$ cat src/rtl/cpu_step_ctrl.sv
// cpu_step_ctrl -- debug sequencer between board buttons and the multicycle
// RISC-V core. Turns debounced button levels into a clock-enable stream that
// gates every state register in the core, and counts cycles/instructions.
//
// Advance modes: cycle step (one CU state per press), instruction step (run
// until the CU returns to Fetch, bounded by STEP_TIMEOUT) and free run
// (until the run button is pressed again or a PC breakpoint is hit).
//
// Optional feature macro: STEP_CTRL_BP_EN -- when defined, the PC breakpoint
// logic is present; when undefined, bp_match/bp_hit are tied low and
// pc/bp_addr/bp_en are ignored.
//
// Ports:
//   clk, rst        single clock, synchronous active-high reset
//   btn_step        debounced step button level
//   btn_run         debounced run/halt toggle button level
//   mode_instr      1 = instruction step, 0 = cycle step (used on step press)
//   cu_state        current CU state from the core
//   pc              current PC from the core
//   bp_addr, bp_en  breakpoint address / enable
//   cnt_clr         synchronous clear of both counters
//   cpu_ce          core clock enable (Mealy)
//   halted          controller is in HALT
//   bp_hit          sticky: run stopped on the breakpoint
//   timeout         sticky: instruction step hit STEP_TIMEOUT
//   cycle_cnt       enabled cycles
//   instr_cnt       Fetch states executed
module cpu_step_ctrl #(
  parameter logic [3:0] FETCH_STATE  = 4'b0001,
  parameter int         STEP_TIMEOUT = 16,
  parameter int         CNT_W        = 32
) (
  input  logic             clk,
  input  logic             rst,
  input  logic             btn_step,
  input  logic             btn_run,
  input  logic             mode_instr,
  input  logic [3:0]       cu_state,
  input  logic [31:0]      pc,
  input  logic [31:0]      bp_addr,
  input  logic             bp_en,
  input  logic             cnt_clr,
  output logic             cpu_ce,
  output logic             halted,
  output logic             bp_hit,
  output logic             timeout,
  output logic [CNT_W-1:0] cycle_cnt,
  output logic [CNT_W-1:0] instr_cnt
);

  typedef enum logic [1:0] {HALT, STEP_CYC, STEP_INS, RUN} state_t;

  localparam logic [7:0] STEP_LAST = 8'(STEP_TIMEOUT - 1);

  state_t     state, state_nxt;
  logic       step_q, run_q;
  logic       rise_step, rise_run;
  logic       first;
  logic [7:0] step_cnt;
  logic       is_fetch, bp_match;
  logic       ins_stop, run_stop;
  logic       enter, set_bp, set_to;

  assign rise_step = btn_step & ~step_q;
  assign rise_run  = btn_run  & ~run_q;
  assign is_fetch  = (cu_state == FETCH_STATE);

`ifdef STEP_CTRL_BP_EN
  assign bp_match = bp_en & is_fetch & (pc == bp_addr);
`else
  logic unused_bp;
  assign unused_bp = ^{pc, bp_addr, bp_en};
  assign bp_match  = 1'b0;
`endif

  // 'first' masks the stop condition on the first enabled cycle so a step
  // or run started at Fetch (or parked on the breakpoint) still makes progress.
  assign ins_stop = is_fetch & ~first;
  assign run_stop = bp_match & ~first;

  always_comb begin
    state_nxt = state;
    cpu_ce    = 1'b0;
    enter     = 1'b0;
    set_bp    = 1'b0;
    set_to    = 1'b0;
    case (state)
      HALT: begin
        if (rise_run) begin
          state_nxt = RUN;
          enter     = 1'b1;
        end else if (rise_step) begin
          if (mode_instr) begin
            state_nxt = STEP_INS;
            enter     = 1'b1;
          end else begin
            state_nxt = STEP_CYC;
          end
        end
      end
      STEP_CYC: begin
        cpu_ce    = 1'b1;
        state_nxt = HALT;
      end
      STEP_INS: begin
        cpu_ce = ~ins_stop;
        if (ins_stop) begin
          state_nxt = HALT;
        end else if (step_cnt == STEP_LAST) begin
          // this enabled cycle is the last one allowed
          state_nxt = HALT;
          set_to    = 1'b1;
        end
      end
      RUN: begin
        cpu_ce = ~run_stop;
        if (run_stop) begin
          state_nxt = HALT;
          set_bp    = 1'b1;
        end else if (rise_run) begin
          state_nxt = HALT;
        end
      end
      default: state_nxt = HALT;
    endcase
  end

  always_ff @(posedge clk) begin
    if (rst) begin
      state    <= HALT;
      step_q   <= 1'b1;  // held-through-reset buttons produce no edge
      run_q    <= 1'b1;
      first    <= 1'b0;
      step_cnt <= '0;
      timeout  <= 1'b0;
    end else begin
      state  <= state_nxt;
      step_q <= btn_step;
      run_q  <= btn_run;
      if (enter) begin
        first    <= 1'b1;
        step_cnt <= '0;
        timeout  <= 1'b0;
      end else begin
        if (cpu_ce) first <= 1'b0;
        if (cpu_ce && state == STEP_INS) step_cnt <= step_cnt + 8'd1;
        if (set_to) timeout <= 1'b1;
      end
    end
  end

`ifdef STEP_CTRL_BP_EN
  always_ff @(posedge clk) begin
    if (rst)         bp_hit <= 1'b0;
    else if (enter)  bp_hit <= 1'b0;
    else if (set_bp) bp_hit <= 1'b1;
  end
`else
  logic unused_set_bp;
  assign unused_set_bp = set_bp;
  assign bp_hit        = 1'b0;
`endif

  always_ff @(posedge clk) begin
    if (rst || cnt_clr) begin
      cycle_cnt <= '0;
      instr_cnt <= '0;
    end else if (cpu_ce) begin
      cycle_cnt <= cycle_cnt + 1'b1;
      if (is_fetch) instr_cnt <= instr_cnt + 1'b1;
    end
  end

  assign halted = (state == HALT);

endmodule

$ cat config.mk
export PLATFORM = ihp-sg13g2
export DESIGN_NAME = cpu_step_ctrl
export DESIGN_NICKNAME = d
export VERILOG_FILES = /design/src/rtl/cpu_step_ctrl.sv
export SDC_FILE = /design/constraint.sdc
export NUM_CORES = 1
export LEC_CHECK = 0
export ABC_AREA = 1
export BUFFER_PORTS_ARGS = -buffer_cell sg13g2_buf_2
export CAP_MARGIN = 30
export CELL_PAD_IN_SITES_DETAIL_PLACEMENT = 0
export CELL_PAD_IN_SITES_GLOBAL_PLACEMENT = 1
export CORE_MARGIN = 20
export CORE_UTILIZATION = 26
export CTS_CLUSTER_SIZE = 4
export DETAILED_ROUTE_END_ITERATION = 7
export GPL_ROUTABILITY_DRIVEN = 0
export PLACE_DENSITY = 0.59
export RECOVER_POWER = 50
export SLEW_MARGIN = 30
export SYNTH_ARGS = -nofsm -noshare
export SYNTH_HDL_FRONTEND = slang
export SYNTH_SLANG_ARGS = --single-unit
$ cat constraint.sdc
create_clock -name clk -period 2.2 [get_ports clk]
set_input_delay 0.66 -clock clk [delete_from_list [all_inputs] [get_ports clk]]
set_output_delay 0.66 -clock clk [all_outputs]
set_load 0.02 [all_outputs]
---- Word-level counts from Yosys, hierarchy flattened ----
Index checks and enable logic that the tools add are counted.
operators by class
  add/sub/neg operators ................... 3
  equality and inequality tests ........... 8
  mux-type cells .......................... 17
  bitwise logic cells ..................... 7
  reduce and logical (&&, ||, !) cells .... 8
operator list
  operator                                                number
  adder 32 x 1 -> 32 bit (second input constant)          2
  two-way mux 2 bit                                       6
  two-way mux 1 bit                                       9
  adder 8 x 1 -> 8 bit (second input constant)            1
  equality test 8 x 4 -> 1 bit (second input constant)    1
  one-hot mux 2 bit (4 select lines)                      1
  equality test 2 bit (second input constant)             2
  equality test 4 x 1 -> 1 bit (second input constant)    1
  NOT 1 bit                                               4
  OR reduction 2 bit                                      2
  bitwise AND 1 bit                                       3
  inequality test 3 x 1 -> 1 bit (second input constant)  1
  inequality test 3 bit (second input constant)           1
  AND reduction 3 bit                                     1
  equality test 2 x 1 -> 1 bit (second input constant)    1
  logical NOT 2 bit                                       1
  inequality test 2 bit (second input constant)           1
  one-hot mux 1 bit (2 select lines)                      1
  AND reduction 2 bit                                     1
  nonzero test 2 bit                                      1
  logical AND 1 bit                                       1
  logical OR 1 bit                                        1
word-level totals
  register bits after elaboration ......... 78
  input bits .............................. 75
  output and inout bits ................... 68
  logic and storage cells ................. 51

---- Longest topological paths before layout ----
Gate-level depths: netlist (run 1).
  word-level depth ........................ 6
  gate-level depth with buffers ........... 16
  mapped depth without buffers ............ 16

---- Worst setup path after synthesis (run 1) ----
Ideal clock, no wire load.
  kind .................................... in2reg
  start ................................... in cu_state[0]
  end ..................................... reg cycle_cnt[28]
  setup time .............................. 0.119 ns
  data arrival time ....................... 2.062 ns
  data required time ...................... 2.081 ns
  setup slack ............................. 0.019 ns
  stages on the path ...................... 14
  buffers on the path ..................... 0
  cells stage by stage .................... inv_4 > nor2_2 > nand3_1 > nand2_2 > nand2_2 > nand4_1 > nor3_2 > nand4_1 > nor3_2 > nand4_1 > nor3_2 > nand3_1 > nand2_1 > nor2_1
on the way
  cells in the longest elaborated chain, start to end .. 4
RTL lines
  item                                RTL line  RTL
  from (decl)                         38        input logic [3:0] cu_state,
  equality test 4 x 1 -> 1 bit        66        assign is_fetch = (cu_state == FETCH_STATE);
  bitwise AND 1 bit                   78        assign ins_stop = is_fetch & ~first;
  NOT 1 bit                           106       cpu_ce = ~ins_stop;
  one-hot mux 1 bit (2 select lines)  87        case (state)
  net cpu_ce                          43        output logic cpu_ce,
  to (signal assigned)                169       cycle_cnt <= cycle_cnt + 1'b1;
  to (decl)                           47        output logic [CNT_W-1:0] cycle_cnt,
The timed path passes the listed nets, and every way through them passes these cells.
A chain may end at the register's enable or synchronous reset.

---- Worst setup path in the final report (run 1) ----
  start ................................... in cu_state[0]
  end ..................................... out cpu_ce
on the way
  cells in the longest elaborated chain, start to end .. 4
RTL lines
  item                                RTL line
  equality test 4 x 1 -> 1 bit        66
  bitwise AND 1 bit                   78
  NOT 1 bit                           106
  one-hot mux 1 bit (2 select lines)  87
  to (decl)                           43
Every way passes these cells.

==> results of run 1 <==
==> kinds of logic after synthesis <==
group	count (synthesis)	share of synthesized area [%]
compound gates	25	3.36
xor+xnor	1	0.215
buf+inv	75	6.40
flops	78	56.6
other cells	2	0.215
simple gates	261	33.2
==> routing by layer <==
metal	part of all wire, %	wire (um)	GRT usage, %	vias to the layer above
Metal5	0	0	0	-
Metal4	0.29	38	0	0
Metal3	46	6050	7.73	15
Metal1	-	-	-	1821
Metal2	54	7180	11.4	1355
==> cells in the mapped netlist <==
master / n / area [um^2]
nor2_1: 82 / 595
a21oi_1: 18 / 163
nand2_2: 2 / 21.8
and3_1: 1 / 12.7
tiehi: 1 / 7.26
o21ai_1: 7 / 63.5
nor2b_1: 13 / 118
nor3_2: 6 / 98.0
nor2_2: 2 / 21.8
inv_1: 66 / 359
dfrbpq_1: 78 / 3820
nand3_1: 6 / 54.4
nand2_1: 45 / 327
and4_1: 1 / 14.5
nor4_1: 6 / 65.3
tielo: 1 / 7.26
and2_1: 9 / 81.6
buf_1: 7 / 50.8
nor3_1: 62 / 562
nand2b_1: 7 / 63.5
xnor2_1: 1 / 14.5
nand4_1: 19 / 207
inv_4: 2 / 21.8
==> path summary, 6_finish.rpt <==
path / endpoint / slack, ps / cells past startpoint
hold / removal: timeout$_SDFFE_PP0P_ / 290 / 2
setup / recovery: cpu_ce / 230 / 8
hold reg to reg: timeout$_SDFFE_PP0P_ / 290 / 2
setup reg to reg: cycle_cnt[28]$_SDFFE_PP0P_ / 460 / 12
==> cell type report <==
type                    instances  area (um^2)  share of cell area, %
inverters                      68          381                   4.29
tie cells                      79          573                   6.45
flip-flops and latches         78         3820                   43.0
multi-input cells             287         2480                   27.9
clock buffers                  17          749                   8.44
clock inverters                 2         10.9                  0.123
repair buffers                115          871                   9.80
==> registers in the layout, summed over array words and instances, names as in the netlist <==
signal     flops
cycle_cnt     32
instr_cnt     32
step_cnt       8
state          2
first          1
run_q          1
step_q         1
timeout        1
==> power groups by stage <==
stage | clock (mW) | sequential (mW) | combinational [mW]
floorplan | 0 | 1.96 | 0.0635
global placement | 0 | 1.96 | 0.102
detailed placement | 0 | 1.96 | 0.103
CTS | 1.59 | 1.94 | 0.103
global route | 1.65 | 1.94 | 0.117
finish | 1.55 | 1.94 | 0.100
==> worst max-delay path: stages <==
cell     delay, ps
buf_2           60
inv_4           20
nor2_1          70
nand3_1         80
nand2_1         70
nand2_2        120
buf_1          130
buf_2          110
==> flow_summary.json, run 1 <==
{
  "finalMaxSlewViolations": 0,
  "power_density_nw_per_um2": 404,
  "finalWorstSetupSlack_ps": 229,
  "holdWs_ps": 294,
  "grt_pass1_wl_um": 21100,
  "crit_type": "in -> out",
  "grt_pass1_vias": 3349,
  "max_cap_violations": 0,
  "syn-cell-area_um2": 6750,
  "cts_setup_buffers": 0,
  "layout_min_cycle_time_ps": 1970,
  "cts_buffer_depth": 2,
  "outcome": "finished, violations left",
  "power_mw": 3.59,
  "gr-total-overflow": 0,
  "clock_sinks": 78,
  "min_from": "timeout$_SDFFE_PP0P_",
  "worstPathArrival_ps": 1310,
  "ir_worst_vdd_v": 0.00549,
  "postRouteAntennaNets": 0,
  "die_y_um": 201,
  "drc": 0,
  "internal-power_mw": 3.05,
  "ctsHtreeMaxLevel": 4,
  "dpl_cell_area_um2": 8240,
  "swShare_pct": 14.9,
  "cts-root-buf": "buf_8",
  "layout-drive-gt1-share_pct": 6.81,
  "synth.distinct_cells": 23,
  "tns_ps": 0,
  "firstDrtPassIters": 4,
  "place_ws_ps": -16.8,
  "cts_tree": "built",
  "fp.coreArea_um2": 24900,
  "dr_total_vias": 3191,
  "p_comb_share_pct": 2.8,
  "clkLatencyLatePin_ps": 300,
  "dp_hpwl_um": 10700,
  "max_slew_margin_pct": 90.8,
  "worst-path-max-fanout": 5,
  "place_inst": 627,
  "rows": 41,
  "worstMarginPinSlew_ps": 231,
  "drt_iter0_drc": 123,
  "violations": "fanout limit",
  "layout_commonest_cell": "buf_1",
  "cts_hold_buf": 0,
  "max_freq_mhz": 507,
  "synth.yosys.seq_area_share_pct": 56.6,
  "ys_seq_elements": 78,
  "leakage_nw": 1030,
  "clkTransAtPathRegs_ps": 30,
  "r2r_start": "cycle_cnt[4]$_SDFFE_PP0P_",
  "critPathLaunchType": "input pin",
  "die_area_um2": 40500,
  "utilization_pct": 35.6,
  "grt.total_usage_pct": 4.68,
  "rsz0062_at_grt": "false",
  "switchingPower_mw": 0.535,
  "io_buffers": 76,
  "ios": 143,
  "avgViaCountPerCell": 4.94,
  "start_util_pct": 27.1,
  "synth_cells": 442,
  "endpoint_kind": "output pin",
  "syn_to_final_growth_pct": 31.6,
  "die_w_um": 201,
  "crit_required_ps": 1540,
  "cts-buffers-inserted": 17,
  "pwr-share-clk_pct": 43.2,
  "fin_area_um2": 8880,
  "nets": 721,
  "routedWlPerCell_um": 20.5,
  "antenna_cells": 0,
  "syn_avg_cell_area_um2": 15.3,
  "grt_max_degree": 17,
  "min_path_type": "reg -> reg",
  "antenna_found_initial": 0,
  "hold_viol": 0,
  "fin_skew_ps": 3.70,
  "final_cell_mix": "buf_1 (98), nor2_1 (83), dfrbpq_1 (78), tiehi (78), inv_1 (68)",
  "setup_violations": 0,
  "final_cells": 646,
  "seq_power_share_pct": 54.0,
  "taps": 0,
  "nFillCells": 1655,
  "cp-startpoint": "cu_state[0]",
  "drv_fanout": 1,
  "ys_warn_count": 1,
  "cts_resized": 0,
  "finalWirelength_um": 13300,
  "post-route-period-util_pct": 89.6
}
Power figures use the tool's default switching activity.
==> run 2, diff against run 1 <==
CORE_UTILIZATION = 35   (was 26)
PLACE_DENSITY = 0.77   (was 0.59)
==> flow_summary.json, run 2 (synthesis gave the netlist of run 1 again) <==
{
  "start_util_pct": 35.8,
  "grt_pass1_wl_um": 20600,
  "place_ws_ps": 13.3,
  "crit_top_cell": "buf_1",
  "top_regs": "cycle_cnt x32, instr_cnt x32, step_cnt x8",
  "r2r_start": "cycle_cnt[4]$_SDFFE_PP0P_",
  "taps": 0,
  "endpoint_kind": "output pin",
  "power_mw": 3.58,
  "min_from": "timeout$_SDFFE_PP0P_",
  "cts_resized": 0,
  "finalWorstSetupSlack_ps": 189,
  "top_layer_used": "Metal4",
  "switchingPower_mw": 0.530,
  "crit_buf_inv": 4,
  "internal-power_mw": 3.05,
  "ctsHtreeMaxLevel": 4,
  "crit_family": "buffers and inverters",
  "setup_violations": 0,
  "utilization_pct": 46.6,
  "die_y_um": 179,
  "dr_wl_metal4_um": 121,
  "rsz0062_at_grt": "false",
  "cp_cell_sequence": "buf_1, inv_4, nor2_1, nand3_1, nand2_1, nand2_2, buf_1, buf_2",
  "grt_max_degree": 17,
  "antenna_found_initial": 0,
  "fp.coreArea_um2": 18900,
  "grt_pass1_vias": 3283,
  "tns_ps": 0,
  "max_freq_mhz": 497,
  "worstMarginPinSlew_ps": 218,
  "die_w_um": 179,
  "layout_commonest_cell": "buf_1",
  "rrSetupSlack_ps": 480,
  "avgViaCountPerCell": 5.00,
  "min_to": "timeout$_SDFFE_PP0P_",
  "outcome": "finished, violations left",
  "firstDrtPassIters": 5,
  "crit_required_ps": 1540,
  "syn_to_final_growth_pct": 30.4,
  "slowest_stage": "buf_1",
  "drt-metal2-wl_um": 7070,
  "post-route-period-util_pct": 91.4,
  "drt_iter0_drc": 143,
  "crit_type": "in -> out",
  "ir_worst_vdd_v": 0.00695,
  "clock_sinks": 78,
  "violations": "fanout limit",
  "die_area_um2": 32000,
  "power_density_nw_per_um2": 407,
  "cts-root-buf": "buf_8",
  "final_cell_mix": "buf_1 (90), nor2_1 (83), dfrbpq_1 (78), tiehi (78), inv_1 (68)",
  "leakage_nw": 658,
  "cts_buffer_depth": 2,
  "layout-drive-gt1-share_pct": 6.60,
  "grt.total_usage_pct": 5.74,
  "max_slew_margin_pct": 91.3,
  "clkTransAtPathRegs_ps": 30,
  "p_comb_share_pct": 2.7,
  "reg2reg_depth": 11,
  "postRouteAntennaNets": 0,
  "cts_tree": "built",
  "gr-total-overflow": 0,
  "worstPathArrival_ps": 1350,
  "ios": 143,
  "pwr-share-clk_pct": 43.1,
  "critPathLaunchType": "input pin",
  "cts-buffers-inserted": 17,
  "min_path_type": "reg -> reg",
  "swShare_pct": 14.8,
  "rows": 36,
  "finalMaxSlewViolations": 0,
  "slowest_delay_ps": 150,
  "cts_setup_buffers": 0,
  "dp_hpwl_um": 10300,
  "worst-path-max-fanout": 5,
  "fin_skew_ps": 7.13,
  "finalWirelength_um": 12700,
  "drv_fanout": 1,
  "cts_hold_buf": 0,
  "max_cap_violations": 0,
  "drc": 0,
  "antenna_cells": 0,
  "whs_path_depth": 2,
  "nets": 711,
  "seq_power_share_pct": 54.1,
  "io_buffers": 76,
  "clkLatencyLatePin_ps": 300,
  "routedWlPerCell_um": 20.0,
  "layout_min_cycle_time_ps": 2010,
  "r2r-end": "cycle_cnt[29]$_SDFFE_PP0P_",
  "dr_total_vias": 3179,
  "hold_viol": 0,
  "dr_wl_metal3_um": 5530
}
-- run 2: cell types whose count changed in the layout (fill, tap and decap cells not counted) --
cell   change
buf_1      -8
buf_2      -1
buf_4      -1
-- run 2: stage by stage --
step,instance area (um^2),instances,hold WS (ps)
6_report,8800,636,294
4_1_cts,8920,636,301
3_5_place_dp,8160,617,293
2_1_floorplan,7310,519,285
5_1_grt,8800,636,315
3_3_place_gp,8160,617,289
-- run 2: worst max-delay path by stage --
stage                start                         end  slack, ps  depth (start not counted)
2_1_floorplan  cu_state[0]  cycle_cnt[28]$_SDFFE_PP0P_         20                         14
3_3_place_gp   cu_state[0]  instr_cnt[27]$_SDFFE_PP0P_         30                         15
3_5_place_dp   cu_state[0]  instr_cnt[27]$_SDFFE_PP0P_         10                         15
4_1_cts        cu_state[0]                      cpu_ce        200                          8
5_1_grt        cu_state[0]                      cpu_ce         90                          8
6_report       cu_state[0]                      cpu_ce        190                          8
-- run 2: layer usage --
| layer | GRT usage (%) | vias up |
|---|---|---|
| Metal4 | 0 | 0 |
| Metal5 | 0 | - |
| Metal3 | 8.90 | 39 |
| Metal1 | - | 1812 |
| Metal2 | 14.7 | 1328 |
-- run 2: cell type report --
type,count,area [um^2]
inverter,68,381
clock inverter,2,10.9
timing repair buffer,105,789
tie,79,573
sequential,78,3820
clock buffer,17,749
fill,1181,10100
multi-input combinational,287,2480
-- run 2: worst register-to-register path: stages (launching register included) --
cell and delay [ps]:
dfrbpq_1 210, nand4_1 120, nor2_1 140, nand4_1 190
nor3_2 110, nand4_1 150, nor3_2 120, nand4_1 110
buf_2 120, nor3_2 110, nand3_1 120, a21oi_1 80
-- run 2: power by group through the flow --
stage                     sequential (mW)  combinational [mW]  clock, mW
after floorplan                      1.96              0.0635          0
after global placement               1.96              0.0980          0
after detailed placement             1.96              0.0995          0
after CTS                            1.94               0.100       1.58
after global routing                 1.94               0.116       1.64
final                                1.94              0.0983       1.54
